--- config.mk ---
export PLATFORM = ihp-sg13g2
export DESIGN_NAME = run_control_fsm
export DESIGN_NICKNAME = d
export VERILOG_FILES = /design/src/rtl/run_control_pkg.sv /design/src/rtl/btn_debounce.sv /design/src/rtl/run_control_fsm.sv
export SDC_FILE = /design/constraint.sdc
export NUM_CORES = 1
export LEC_CHECK = 0
export BUFFER_PORTS_ARGS = -buffer_cell sg13g2_buf_2
export CAP_MARGIN = 40
export CORE_MARGIN = 25
export CORE_UTILIZATION = 45
export DETAILED_ROUTE_END_ITERATION = 6
export HOLD_SLACK_MARGIN = 0.05
export PLACE_DENSITY = 0.64
export SLEW_MARGIN = 20
export SYNTH_ARGS = -nofsm -noshare
export SYNTH_HDL_FRONTEND = slang
export SYNTH_SLANG_ARGS = --single-unit
--- constraint.sdc ---
create_clock -name clk -period 2 [get_ports clk]
set_input_delay 0.3 -clock clk [delete_from_list [all_inputs] [get_ports clk]]
set_output_delay 0.3 -clock clk [all_outputs]
set_load 0.01 [all_outputs]
--- src/rtl/run_control_pkg.sv ---
// Shared types and constants for the MIC-1 run-control front panel.
// States, button indices and LED bit positions.
package run_control_pkg;

    typedef enum logic [2:0] {
        ST_IDLE = 3'd0,
        ST_RUN  = 3'd1,
        ST_STOP = 3'd2,
        ST_STEP = 3'd3,
        ST_RSTG = 3'd4
    } state_e;

    localparam int BTN_RUN   = 0;
    localparam int BTN_BURST = 1;
    localparam int BTN_STEP  = 2;
    localparam int BTN_STOP  = 3;
    localparam int BTN_RESET = 4;

    localparam int LED_RUN  = 0;
    localparam int LED_STOP = 1;
    localparam int LED_STEP = 2;
    localparam int LED_RSTG = 3;
    localparam int LED_IDLE = 4;
    localparam int LED_BP   = 5;

    function automatic logic [4:0] state_leds(state_e s);
        logic [4:0] l;
        l = '0;
        case (s)
            ST_RUN:  l[LED_RUN]  = 1'b1;
            ST_STOP: l[LED_STOP] = 1'b1;
            ST_STEP: l[LED_STEP] = 1'b1;
            ST_RSTG: l[LED_RSTG] = 1'b1;
            ST_IDLE: l[LED_IDLE] = 1'b1;
            default: l = '0;
        endcase
        return l;
    endfunction

endpackage

--- src/rtl/btn_debounce.sv ---
// One button: 2-flop synchroniser, stable-count debouncer, rising-edge pulse.
// Level and edge history reset to 0 so reset itself never yields a pulse.
module btn_debounce #(
    parameter int DEBOUNCE_CYCLES = 1000000
) (
    input  logic clk,
    input  logic reset,
    input  logic i_btn,
    output logic o_pulse
);

    localparam int CW = $clog2(DEBOUNCE_CYCLES + 1);
    localparam logic [CW-1:0] LAST = CW'(DEBOUNCE_CYCLES - 1);

    logic [1:0]    r_sync;
    logic          r_level;
    logic          r_prev;
    logic [CW-1:0] r_cnt;

    always_ff @(posedge clk) begin
        if (reset) begin
            r_sync  <= '0;
            r_level <= 1'b0;
            r_prev  <= 1'b0;
            r_cnt   <= '0;
        end else begin
            r_sync <= {r_sync[0], i_btn};
            r_prev <= r_level;
            // Any sample agreeing with the current level restarts the run.
            if (r_sync[1] == r_level) begin
                r_cnt <= '0;
            end else if (r_cnt == LAST) begin
                r_level <= ~r_level;
                r_cnt   <= '0;
            end else begin
                r_cnt <= r_cnt + 1'b1;
            end
        end
    end

    assign o_pulse = r_level & ~r_prev;

endmodule

--- src/rtl/run_control_fsm.sv ---
// Front-panel run control for the MIC-1 core: run/stop/step/burst/reset.
// Define RUN_CTRL_BREAKPOINT_EN to let bp_hit halt the core.
module run_control_fsm
    import run_control_pkg::*;
#(
    parameter int N_BTN           = 5,
    parameter int DEBOUNCE_CYCLES = 1000000,
    parameter int STEP_N          = 16,
    parameter int RST_CYCLES      = 4
) (
    input  logic             clk,
    input  logic             reset,
    input  logic [N_BTN-1:0] button,
    input  logic             bp_hit,
    output logic             cpu_en,
    output logic             cpu_rst,
    output logic [5:0]       led,
    output logic [2:0]       state
);

    localparam int SW = $clog2(STEP_N + 1);
    localparam int RW = $clog2(RST_CYCLES + 1);

    logic [N_BTN-1:0] w_pulse;

    for (genvar g = 0; g < N_BTN; g++) begin : g_btn
        btn_debounce #(
            .DEBOUNCE_CYCLES(DEBOUNCE_CYCLES)
        ) u_db (
            .clk    (clk),
            .reset  (reset),
            .i_btn  (button[g]),
            .o_pulse(w_pulse[g])
        );
    end

    logic w_p_rst, w_p_stop, w_p_run, w_p_step, w_p_burst;

    // One winner per cycle: RESET > STOP > RUN > STEP > BURST.
    assign w_p_rst   = w_pulse[BTN_RESET];
    assign w_p_stop  = w_pulse[BTN_STOP] & ~w_p_rst;
    assign w_p_run   = w_pulse[BTN_RUN] & ~w_p_rst & ~w_pulse[BTN_STOP];
    assign w_p_step  = w_pulse[BTN_STEP] & ~w_p_rst & ~w_pulse[BTN_STOP]
                     & ~w_pulse[BTN_RUN];
    assign w_p_burst = w_pulse[BTN_BURST] & ~w_p_rst & ~w_pulse[BTN_STOP]
                     & ~w_pulse[BTN_RUN] & ~w_pulse[BTN_STEP];

    state_e        r_state;
    logic [SW-1:0] r_scnt;
    logic [RW-1:0] r_rcnt;
    logic          r_bp;
    logic          r_cpu_en;
    logic          r_cpu_rst;
    logic [5:0]    r_led;

    logic w_active;
    logic w_bp_ev;
    logic w_bp_next;

    assign w_active = (r_state == ST_RUN) || (r_state == ST_STEP);

`ifdef RUN_CTRL_BREAKPOINT_EN
    assign w_bp_ev = bp_hit & w_active;

    always_comb begin
        w_bp_next = r_bp;
        if (w_bp_ev && !w_p_rst) begin
            w_bp_next = 1'b1;
        end else if (w_p_run || w_p_step || w_p_burst || w_p_rst) begin
            w_bp_next = 1'b0;
        end
    end
`else
    assign w_bp_ev   = 1'b0;
    assign w_bp_next = 1'b0;
`endif

    state_e        w_next;
    logic [SW-1:0] w_scnt;
    logic [RW-1:0] w_rcnt;

    always_comb begin
        w_next = r_state;
        w_scnt = r_scnt;
        w_rcnt = r_rcnt;
        if (r_state == ST_RSTG) begin
            if (r_rcnt <= RW'(1)) begin
                w_next = ST_IDLE;
                w_rcnt = '0;
            end else begin
                w_rcnt = r_rcnt - 1'b1;
            end
        end else if (w_p_rst) begin
            w_next = ST_RSTG;
            w_rcnt = RW'(RST_CYCLES);
            w_scnt = '0;
        end else if (w_active && (w_p_stop || w_bp_ev)) begin
            w_next = ST_STOP;
            w_scnt = '0;
        end else if (r_state == ST_IDLE || r_state == ST_STOP) begin
            if (w_p_run) begin
                w_next = ST_RUN;
            end else if (w_p_step) begin
                w_next = ST_STEP;
                w_scnt = SW'(1);
            end else if (w_p_burst) begin
                w_next = ST_STEP;
                w_scnt = SW'(STEP_N);
            end
        end else if (r_state == ST_STEP) begin
            if (r_scnt <= SW'(1)) begin
                w_next = ST_STOP;
                w_scnt = '0;
            end else begin
                w_scnt = r_scnt - 1'b1;
            end
        end
    end

    always_ff @(posedge clk) begin
        if (reset) begin
            r_state   <= ST_IDLE;
            r_scnt    <= '0;
            r_rcnt    <= '0;
            r_bp      <= 1'b0;
            r_cpu_en  <= 1'b0;
            r_cpu_rst <= 1'b0;
            r_led     <= 6'b010000;
        end else begin
            r_state   <= w_next;
            r_scnt    <= w_scnt;
            r_rcnt    <= w_rcnt;
            r_bp      <= w_bp_next;
            r_cpu_en  <= (w_next == ST_RUN) || (w_next == ST_STEP);
            r_cpu_rst <= (w_next == ST_RSTG);
            r_led     <= {w_bp_next, state_leds(w_next)};
        end
    end

    assign cpu_en  = r_cpu_en;
    assign cpu_rst = r_cpu_rst;
    assign led     = r_led;
    assign state   = r_state;

endmodule

==> results of run 1 <==
worst max-delay path, cell delays in order, from the launching register on:
cell and delay (ns):
dfrbpq_1 0.22, nand4_1 0.35, nor3_2 0.21, nand4_1 0.23, nand2b_1 0.17, buf_1 0.20, nor2_1 0.08
synth_stat cells:
library cell	instances
nand2b_1	18
nand3b_1	1
buf_4	9
or2_1	3
o21ai_1	16
nor3_2	4
nand4_1	36
inv_1	26
nand3_1	28
buf_8	3
tielo	1
a21oi_1	11
a21o_1	1
nor4_1	22
nor2b_1	24
and4_1	5
and2_1	12
a21oi_2	4
nand2_1	42
xnor2_1	41
or3_1	9
tiehi	1
mux2_1	5
buf_1	14
nor4_2	4
nor3_1	16
a221oi_1	6
and3_1	3
dfrbpq_1	137
or4_1	2
nor2_1	114
xor2_1	51
buf_16	1
buf_2	12
metrics by stage:
step           utilization (%)  hold slack (ns)
2_1_floorplan                -            0.246
3_3_place_gp              49.1            0.249
3_5_place_dp              49.1            0.251
4_1_cts                   54.9           0.0604
5_1_grt                   54.9           0.0570
6_report                  54.9           0.0878
path summary, 6_finish.rpt:
| kind | slack (ns) | cells past startpoint | end | startpoint |
|---|---|---|---|---|
| worst max-delay path | 0.41 | 6 | g_btn[0].u_db.r_cnt[2] | g_btn[0].u_db.r_cnt[0] |
| worst min-delay path | 0.09 | 2 | g_btn[1].u_db.r_sync[0] | button[1] |
| worst max register to register | 0.41 | 6 | g_btn[0].u_db.r_cnt[2] | g_btn[0].u_db.r_cnt[0] |
| worst min register to register | 0.26 | 1 | g_btn[2].u_db.r_sync[1] | g_btn[2].u_db.r_sync[0] |
per-layer routing:
layer   routed length (um)  GRT usage, %  share of wire (%)  up-vias
Metal1                   -             -                  -     2640
Metal2                9310          13.1                 56     2002
Metal3                6860          7.60                 41       64
Metal4                 384        0.0481                2.3        0
Metal5                   0             0                  0        -
cell type report:
type	count	area [sq um]
clock buffer	49	1500
clock inverter	9	49.0
fill	1428	12000
inverter	26	142
multi-input combinational	478	4930
sequential	137	6710
tie	138	1000
timing repair buffer	39	314
flip-flops by register name, indices dropped and copies added (netlist names):
name / cells
cpu_en: 1
g_btn.u_db.r_cnt: 100
g_btn.u_db.r_level: 5
g_btn.u_db.r_prev: 5
g_btn.u_db.r_sync: 10
led: 5
r_rcnt: 3
r_scnt: 5
state: 3
kinds of logic (layout without fill, tap and decap cells):
kind of cell,count (synthesis),count (layout),share of synthesized area [%]
other cells,2,138,0.118
simple gates,343,343,25.3
buf+inv,65,123,4.89
xor+xnor,92,92,10.9
mux,5,5,0.740
compound gates,38,38,3.29
flops,137,137,54.8
power by group:
group          switching [mW]  internal (mW)
clock network           0.976           2.38
logic                  0.0509         0.0140
registers             0.00431           3.72
==> results.md, run 1 <==
- Skew final: ~0.0065 ns
- Area delta synth->final: 19.6%
- Worst Hold Class: input port to register
- Synth area leaders: dfrbpq_1 (55%), nor2_1 (6.8%), xor2_1 (6.0%)
- Max-cap violations: 0
- Port Buffers: 16
- Syn Std Cell Area: ~12,000 sq um
- Drt pass-1 iters: 4
- DP Area: ~13,000 sq um
- Synthesized flop and latch total: approximately 140
- Total number of vias: 4,706
- Final Hold Vio Count: 0
- Ports: 19
- Synth cell types: 34
- Largest net degree at the start of global routing: 17
- Die area: roughly 46,000 sq um
- Clock sink count: between 100 and 150
- Post-CTS Setup Inserts: 0
- Final min period: around 1.6 ns
- Vias per Instance: 5.37
- Share of cells above drive strength 1: between 8 and 9%
- Die W: 215 um
- Starting density of the core: 45.9%
- First-pass GRT wire length: around 28 mm
- Max-fanout violation count: 1
- Maximum clock insertion buffer count: 3
- Global route total overflow: 0
- P_leak: between 800 and 900 nW
- Commonest cells after routing, fill and taps aside: dfrbpq_1 (137), tiehi (137), nor2_1 (114), xor2_1 (51), nand2_1 (42)
- RSZ-0062 raised after global routing: no
- Slew of the pin with the lowest slew margin: between 0.3 and 0.4 ns
- Failing checks: max-fanout violations
- Final WS setup: around 0.41 ns
- Crit start category: register
- FP Rows: 43
- PD cells: between 400 and 500 nW/um^2
- Number of global-route vias before repair: around 4,800
- Die height: 215 um
- WL final: 16.6 mm
- GPL Wtd Cong: between 0.5 and 0.6
- Final instance area: 14,600 sq um
- Seq/Total Area, Yosys: between 50% and 60%
- Status: finished, violations left
- Initial antenna violation count: 0
- Slew HR: 85.4%
- Cts repair resizes: 0
- Post-Layout Cell Count: a little under 900
- Worst-path clk slew: around 0.020 ns
- Antenna Nets Post-Route: 0
- Hold-fix buffers, CTS: 0
- Post-Place Cells: between 800 and 900
- N_diodes: 0
- CTS tree: done
- Setup CP Type: register to register
- VDD IR max: roughly 6.9 mV
- H-tree levels: 5
- Iter 0 DRT Violations: 190
- Total Negative Setup Slacks: 0 ns
- Maximum clock rate: approximately 0.63 GHz
- Cell count after synthesis: about 700
- DRC Markers: 0
- Ys Warns: 1
- Max-slew violation count: 0
- Root buf cell: buf_8
- Fin crit share: 79.6%
- Tap cells: 0
- Required time worst endpoint: about 2.2 ns
- Wire per inst: approximately 19 um
- Hpwl dp: roughly 12 mm
- Place WS: approximately 0.38 ns
- GR Util All Layers: 5.05%
- Area share of the largest cell type after synthesis: a little over half
- Synth area leader: dfrbpq_1
- Synthesized area per cell: 18.0 sq um
- Worst EP arrival: about 1.8 ns
- CTS buffer count: ~50
- CP Capture Type: register
- Core area: around 27,000 sq um
- Overall power: just over 7 mW
- Clock latency on the worst-skew pair: between 0.3 and 0.4 ns
- Final Setup Violations: 0
- Nets: 877
- CP Max Fanout: 8
Power figures use the tool's default switching activity.
==> run 2: changes to the inputs <==
- ABC_AREA: unset -> 1
- PLACE_DENSITY: 0.64 -> 0.67
- clock period: 2 -> 1.4 ns (I/O delays scaled with it)
==> results.md, run 2 <==
- Synth area leaders: dfrbpq_1 (59%), nor2_1 (8.9%), nor3_1 (7.0%)
- Synth area leader: dfrbpq_1
- Largest net degree at the start of global routing: 17
- CP Capture Type: register
- Failing checks: max-fanout violations, negative setup slack
- Tap cells: 0
- Final Setup Violations: 24
- Maximum clock rate: about 0.64 GHz
- Post-Place Cells: ~950
- Most used cell, CP: buf_1
- Final min period: approximately 1.6 ns
- Max-slew violation count: 0
- Max FFs per register: 100
- Cell with the most instances after synthesis: nor2_1
- Total number of vias: about 5,200
- WL final: ~17 mm
- Nets: ~1,100
- Global route total overflow: 0
- Crit start category: register
- Highest routed layer: Metal4
- Max-fanout violation count: 1
- GR Util All Layers: approximately 5.4%
- CTS tree: done
- Number of global-route vias before repair: roughly 5,300
- Worst EP arrival: around 1.8 ns
- RSZ-0062 raised after global routing: yes
- Area share of the largest cell type after synthesis: slightly below 60%
- First-pass GRT wire length: ~29 mm
- Share of cells above drive strength 1: 22.4%
- Clock sink count: around 140
- Setup CP Type: register to register
- Final WS setup: -0.169 ns
- Synth cell types: 29
- Hpwl dp: between 10 and 15 mm
- CTS buffer count: 49
- Clock latency on the worst-skew pair: about 0.37 ns
- H-tree levels: 5
- Slew of the pin with the lowest slew margin: around 0.28 ns
- GPL Wtd Cong: 0.469
- Syn Std Cell Area: about 11,000 sq um
- Wire per inst: 16.1 um
- Iter 0 DRT Violations: 219
- Drt pass-1 iters: 4
- N_diodes: 0
- Area delta synth->final: 40.0%
- Synthesized flop and latch total: roughly 140
- PD cells: 644 nW/um^2
- Final instance area: 16,000 sq um
- Fill cells: 1,233
- Die W: 209 um
- P_leak: about 630 nW
- Required time worst endpoint: between 1.5 and 2 ns
- Main synth FF type: dfrbpq_1
- Final Hold Vio Count: 0
- Initial antenna violation count: 0
- Max-cap violations: 0
- DP Area: approximately 13,000 sq um
- Routed Metal3 length: ~7 mm
- Seq/Total Area, Yosys: between 50% and 60%
- Largest register by flop count: g_btn.u_db.r_cnt
- Maximum clock insertion buffer count: 3
- Max stage delay on crit path: 0.19 ns
- FP Rows: 41
- DRC Markers: 0
- Area of the multi-input gates: 4370 sq um
- Slew HR: around 89%
- Metal4 WL post-DR: around 330 um
- Status: finished, violations left
- Post-Layout Cell Count: between 1,000 and 1,500
- Core area: between 20,000 and 25,000 sq um
- Worst Hold Class: input port to register
- Die area: between 40,000 and 50,000 sq um
- Commonest non-fill, non-tap cell in the layout: tiehi
- Cell count after synthesis: slightly above 700
- CP Max Fanout: 2
- Critical path cell sequence: nand2_2 -> buf_1 -> buf_1 -> buf_1 -> buf_2 -> buf_2 -> buf_2 -> buf_1 -> buf_1 -> buf_2 -> buf_2 -> buf_2 -> buf_2 -> buf_1 -> buf_1 -> buf_1 -> buf_1 -> inv_2 -> nor2_1 -> nor3_2
- Metal2 WL: 10.1 mm
- Vias per Instance: 4.77
- Port Buffers: 16
- Die height: between 200 and 250 um
- Ports: 19
- Fin crit share: 112%
- Top flop regs: g_btn.u_db.r_cnt x100, g_btn.u_db.r_sync x10
- VDD IR max: 10.3 mV
- CP max-delay cell: dfrbpq_2
- Antenna Nets Post-Route: 0
- Ys Warns: 1
- Overall power: 10.3 mW
- Commonest cells after routing, fill and taps aside: tiehi (137), buf_1 (134), dfrbpq_1 (126), nor2_1 (119), inv_1 (94)
- Synth cell count leaders: nor2_1 (139), dfrbpq_1 (137), inv_1 (101)
- Starting density of the core: a little under half
- Root buf cell: buf_8
- Register area: 6730 sq um
- Skew final: approximately 0.015 ns
- Worst-path clk slew: approximately 0.020 ns
- Synthesized area per cell: ~16 sq um
==> run 2: cell types whose count changed after synthesis, moves of 11 or more <==
cell,change
nand4_1,-23
xnor2_1,-37
nor4_1,-15
nor2_1,+25
xor2_1,-51
nor3_2,+11
buf_2,-12
nor3_1,+72
nand2_1,+12
nand2b_1,-13
inv_1,+75
==> run 2: cell families after synthesis <==
| kind of cell | synth area share (%) |
|---|---|
| compound gates | 3.87 |
| flops | 58.9 |
| other cells | 0.127 |
| buf+inv | 5.59 |
| simple gates | 31.0 |
| xor+xnor | 0.509 |
==> run 2: worst paths after layout <==
path                           startpoint                       to  slack (ns)  depth (start not counted)
setup / recovery   g_btn[2].u_db.r_cnt[1]   g_btn[2].u_db.r_cnt[2]       -0.17                         20
hold reg to reg   g_btn[4].u_db.r_sync[0]  g_btn[4].u_db.r_sync[1]        0.26                          1
hold / removal                      reset  g_btn[0].u_db.r_sync[1]        0.14                          3
setup reg to reg   g_btn[2].u_db.r_cnt[1]   g_btn[2].u_db.r_cnt[2]       -0.17                         20
==> run 2: per-layer routing <==
layer / vias to the layer above / global-route usage, %
Metal1: 2998 / -
Metal2: 2131 / 13.9
Metal3: 55 / 8.31
Metal4: 0 / 0
Metal5: - / 0
==> run 2: layout make-up <==
| type | instances | area share, % |
|---|---|---|
| Clock buffer | 52 | 9.56 |
| Multi-Input combinational cell | 452 | 27.4 |
| Timing Repair Buffer | 197 | 10.5 |
| Clock inverter | 9 | 0.307 |
| Sequential cell | 137 | 42.2 |
| Inverter | 102 | 3.74 |
| Tie cell | 138 | 6.28 |
==> run 2: what timing repair did <==
action | in CTS | in global routing
hold buffers | 5 | 0
endpoints found under the setup margin | 26 | 99
pin swaps | 14 | 20
setup buffers | 89 | 22
hold endpoints to repair | 5 | 0
gates resized for setup | 29 | 102
==> run 2: critical path, delay by kind of cell (launching register included) <==
kind,cells,cell delay [ns]
buf+inv,17,1.09
simple gates,3,0.18
flops,1,0.19
==> run 2: power breakdown <==
group | switching (mW) | total, mW | internal, mW
combinational | 0.0805 | 0.118 | 0.0376
sequential | 0.00482 | 5.33 | 5.32
clock | 1.41 | 4.83 | 3.43
total | 1.49 | 10.3 | 8.78
==> run 2: stage by stage <==
step | hold WS, ns | setup TNS, ns | worst slack [ns] | utilization (%)
finish | 0.137 | -1.73 | -0.169 | 65.0
global route | 0.139 | -6.67 | -0.345 | 65.0
CTS | 0.134 | -1.19 | -0.108 | 63.9
detailed placement | 0.253 | -2.02 | -0.151 | 54.0
global placement | 0.253 | -0.728 | -0.0636 | 54.0
floorplan | 0.246 | -1.57 | -0.153 | -
==> run 3: changes to the inputs <==
- SETUP_SLACK_MARGIN: unset -> 0.15
==> results.md, run 3 (synthesized netlist as in run 2, its figures left out) <==
- Status: finished, violations left
- Failing checks: max-fanout violations, negative setup slack
- Overall power: 10.3 mW
- Maximum clock rate: between 0.5 and 0.6 GHz
- Core area: approximately 25,000 sq um
- Final Hold Vio Count: 0
- Hold_ws: about 0.16 ns
- Largest register by flop count: g_btn.u_db.r_cnt
- Total number of vias: about 5,500
- N_diodes: 0
- Drt pass-1 iters: 5
- Commonest cells after routing, fill and taps aside: buf_1 (179), tiehi (137), dfrbpq_1 (122), nor2_1 (102), inv_1 (83)
- Port Buffers: 16
- Initial antenna violation count: 0
- Largest net degree at the start of global routing: 17
- Number of global-route vias before repair: around 5,200
- Crit start category: register
- Tap cells: 0
- Fin crit share: 119%
- Metal2 WL: around 12 mm
- Final min period: about 1.7 ns
- Antenna Nets Post-Route: 0
- Area delta synth->final: 48.1%
- RSZ-0062 raised after global routing: yes
- Top flop regs: g_btn.u_db.r_cnt x100, g_btn.u_db.r_sync x10
- Hpwl dp: approximately 11 mm
- VDD IR max: 16.9 mV
- Worst-path clk slew: approximately 0.020 ns
- Root buf cell: buf_8
- Max-fanout violation count: 1
- Routed Metal3 length: 7.22 mm
- Worst Hold Class: input port to register
- Wire per inst: approximately 17 um
- CP Capture Type: register
- Max-cap violations: 0
- P_leak: between 500 and 600 nW
- Share of cells above drive strength 1: between 20% and 30%
- Worst EP arrival: about 1.9 ns
- WL final: ~20 mm
- FP Rows: 41
- Die height: around 210 um
- Clock latency on the worst-skew pair: between 0.3 and 0.4 ns
- Skew final: 0.0164 ns
- CP Max Fanout: 2
- Maximum clock insertion buffer count: 3
- GR Util All Layers: 5.40%
- Global route total overflow: 0
- Metal4 WL post-DR: approximately 570 um
- Slew HR: 92.1%
- Slew of the pin with the lowest slew margin: 0.198 ns
- Nets: between 1,000 and 1,500
- Total Negative Setup Slacks: -4.00 ns
- CTS buffer count: 49
- GPL Wtd Cong: roughly 0.48
- Final core occ: 68.8%
- Iter 0 DRT Violations: between 200 and 250
- DRC Markers: 0
- Die area: between 40,000 and 50,000 sq um
- Setup CP Type: register to register
- PD cells: about 610 nW/um^2
- Die W: 209 um
- Final Setup Violations: 40
- Max FFs per register: 100
- Final WS setup: -0.268 ns
- Ports: 19
- Commonest non-fill, non-tap cell in the layout: buf_1
- Required time worst endpoint: 1.65 ns
- CTS tree: done
- Clock sink count: about 140
- Starting density of the core: between 40% and 50%
- Max-slew violation count: 0
- First-pass GRT wire length: 29.0 mm
- Vias per Instance: approximately 4.8
- H-tree levels: 5
run 3: cell count changes in the layout (fill, tap and decap cells not counted), sizes merged:
cell / change
buf: +54
run 3: what timing repair did:
item,4_1_cts,5_1_grt
pin swaps,27,45
gates cloned,0,0
setup buffers,81,53
endpoints found under the setup margin,92,112
hold buffers,5,0
hold endpoints to repair,5,0
gates resized for setup,76,146
run 3: path summary, 6_finish.rpt:
path	startpoint	end	slack [ns]	cells after the start
setup / recovery	g_btn[1].u_db.r_cnt[0]	g_btn[1].u_db.r_cnt[1]	-0.27	19
hold / removal	reset	g_btn[4].u_db.r_sync[1]	0.16	3
setup reg to reg	g_btn[1].u_db.r_cnt[0]	g_btn[1].u_db.r_cnt[1]	-0.27	19
hold reg to reg	g_btn[2].u_db.r_sync[0]	g_btn[2].u_db.r_sync[1]	0.26	1
run 3: layer usage:
metal / GRT usage, % / part of all wire, % / vias up
Metal4: 0 / 2.9 / 2
Metal2: 14.1 / 60 / 2287
Metal3: 8.13 / 37 / 100
Metal1: - / - / 3121
Metal5: 0 / 0.031 / -
run 3: metrics by stage:
| stage | instance area [sq um] | cells | worst slack (ns) |
|---|---|---|---|
| detailed placement | 13200 | 941 | -0.103 |
| global placement | 13200 | 941 | -0.0633 |
| finish | 16900 | 1141 | -0.268 |
| floorplan | 12400 | 840 | -0.153 |
| CTS | 15700 | 1088 | -0.0947 |
| global route | 16900 | 1141 | -0.422 |
run 3: final cells by class:
cell class | count | area, sq um
tie cells | 138 | 1000
flip-flops and latches | 137 | 6740
inverters | 102 | 628
multi-input cells | 452 | 4690
clock buffers | 52 | 1530
repair buffers | 251 | 2250
fillers | 1155 | 7670
clock inverters | 9 | 49.0
run 3: worst max-delay path, cell delays in order (launching register included):
cell and delay (ns):
dfrbpq_2 0.19, buf_1 0.06, buf_1 0.06, buf_1 0.07, buf_1 0.06, buf_1 0.06, buf_1 0.06, buf_1 0.06
buf_1 0.08, buf_1 0.08, buf_1 0.06, buf_1 0.07, buf_1 0.07, buf_1 0.07, buf_1 0.08, buf_1 0.09
buf_1 0.10, buf_2 0.10, nor2_2 0.04, nor3_2 0.08
run 3: where the power goes:
group	total (mW)	internal, mW	switching, mW
sequential	5.33	5.32	0.00469
clock	4.82	3.43	1.40
combinational	0.135	0.0466	0.0885
total	10.3	8.79	1.49
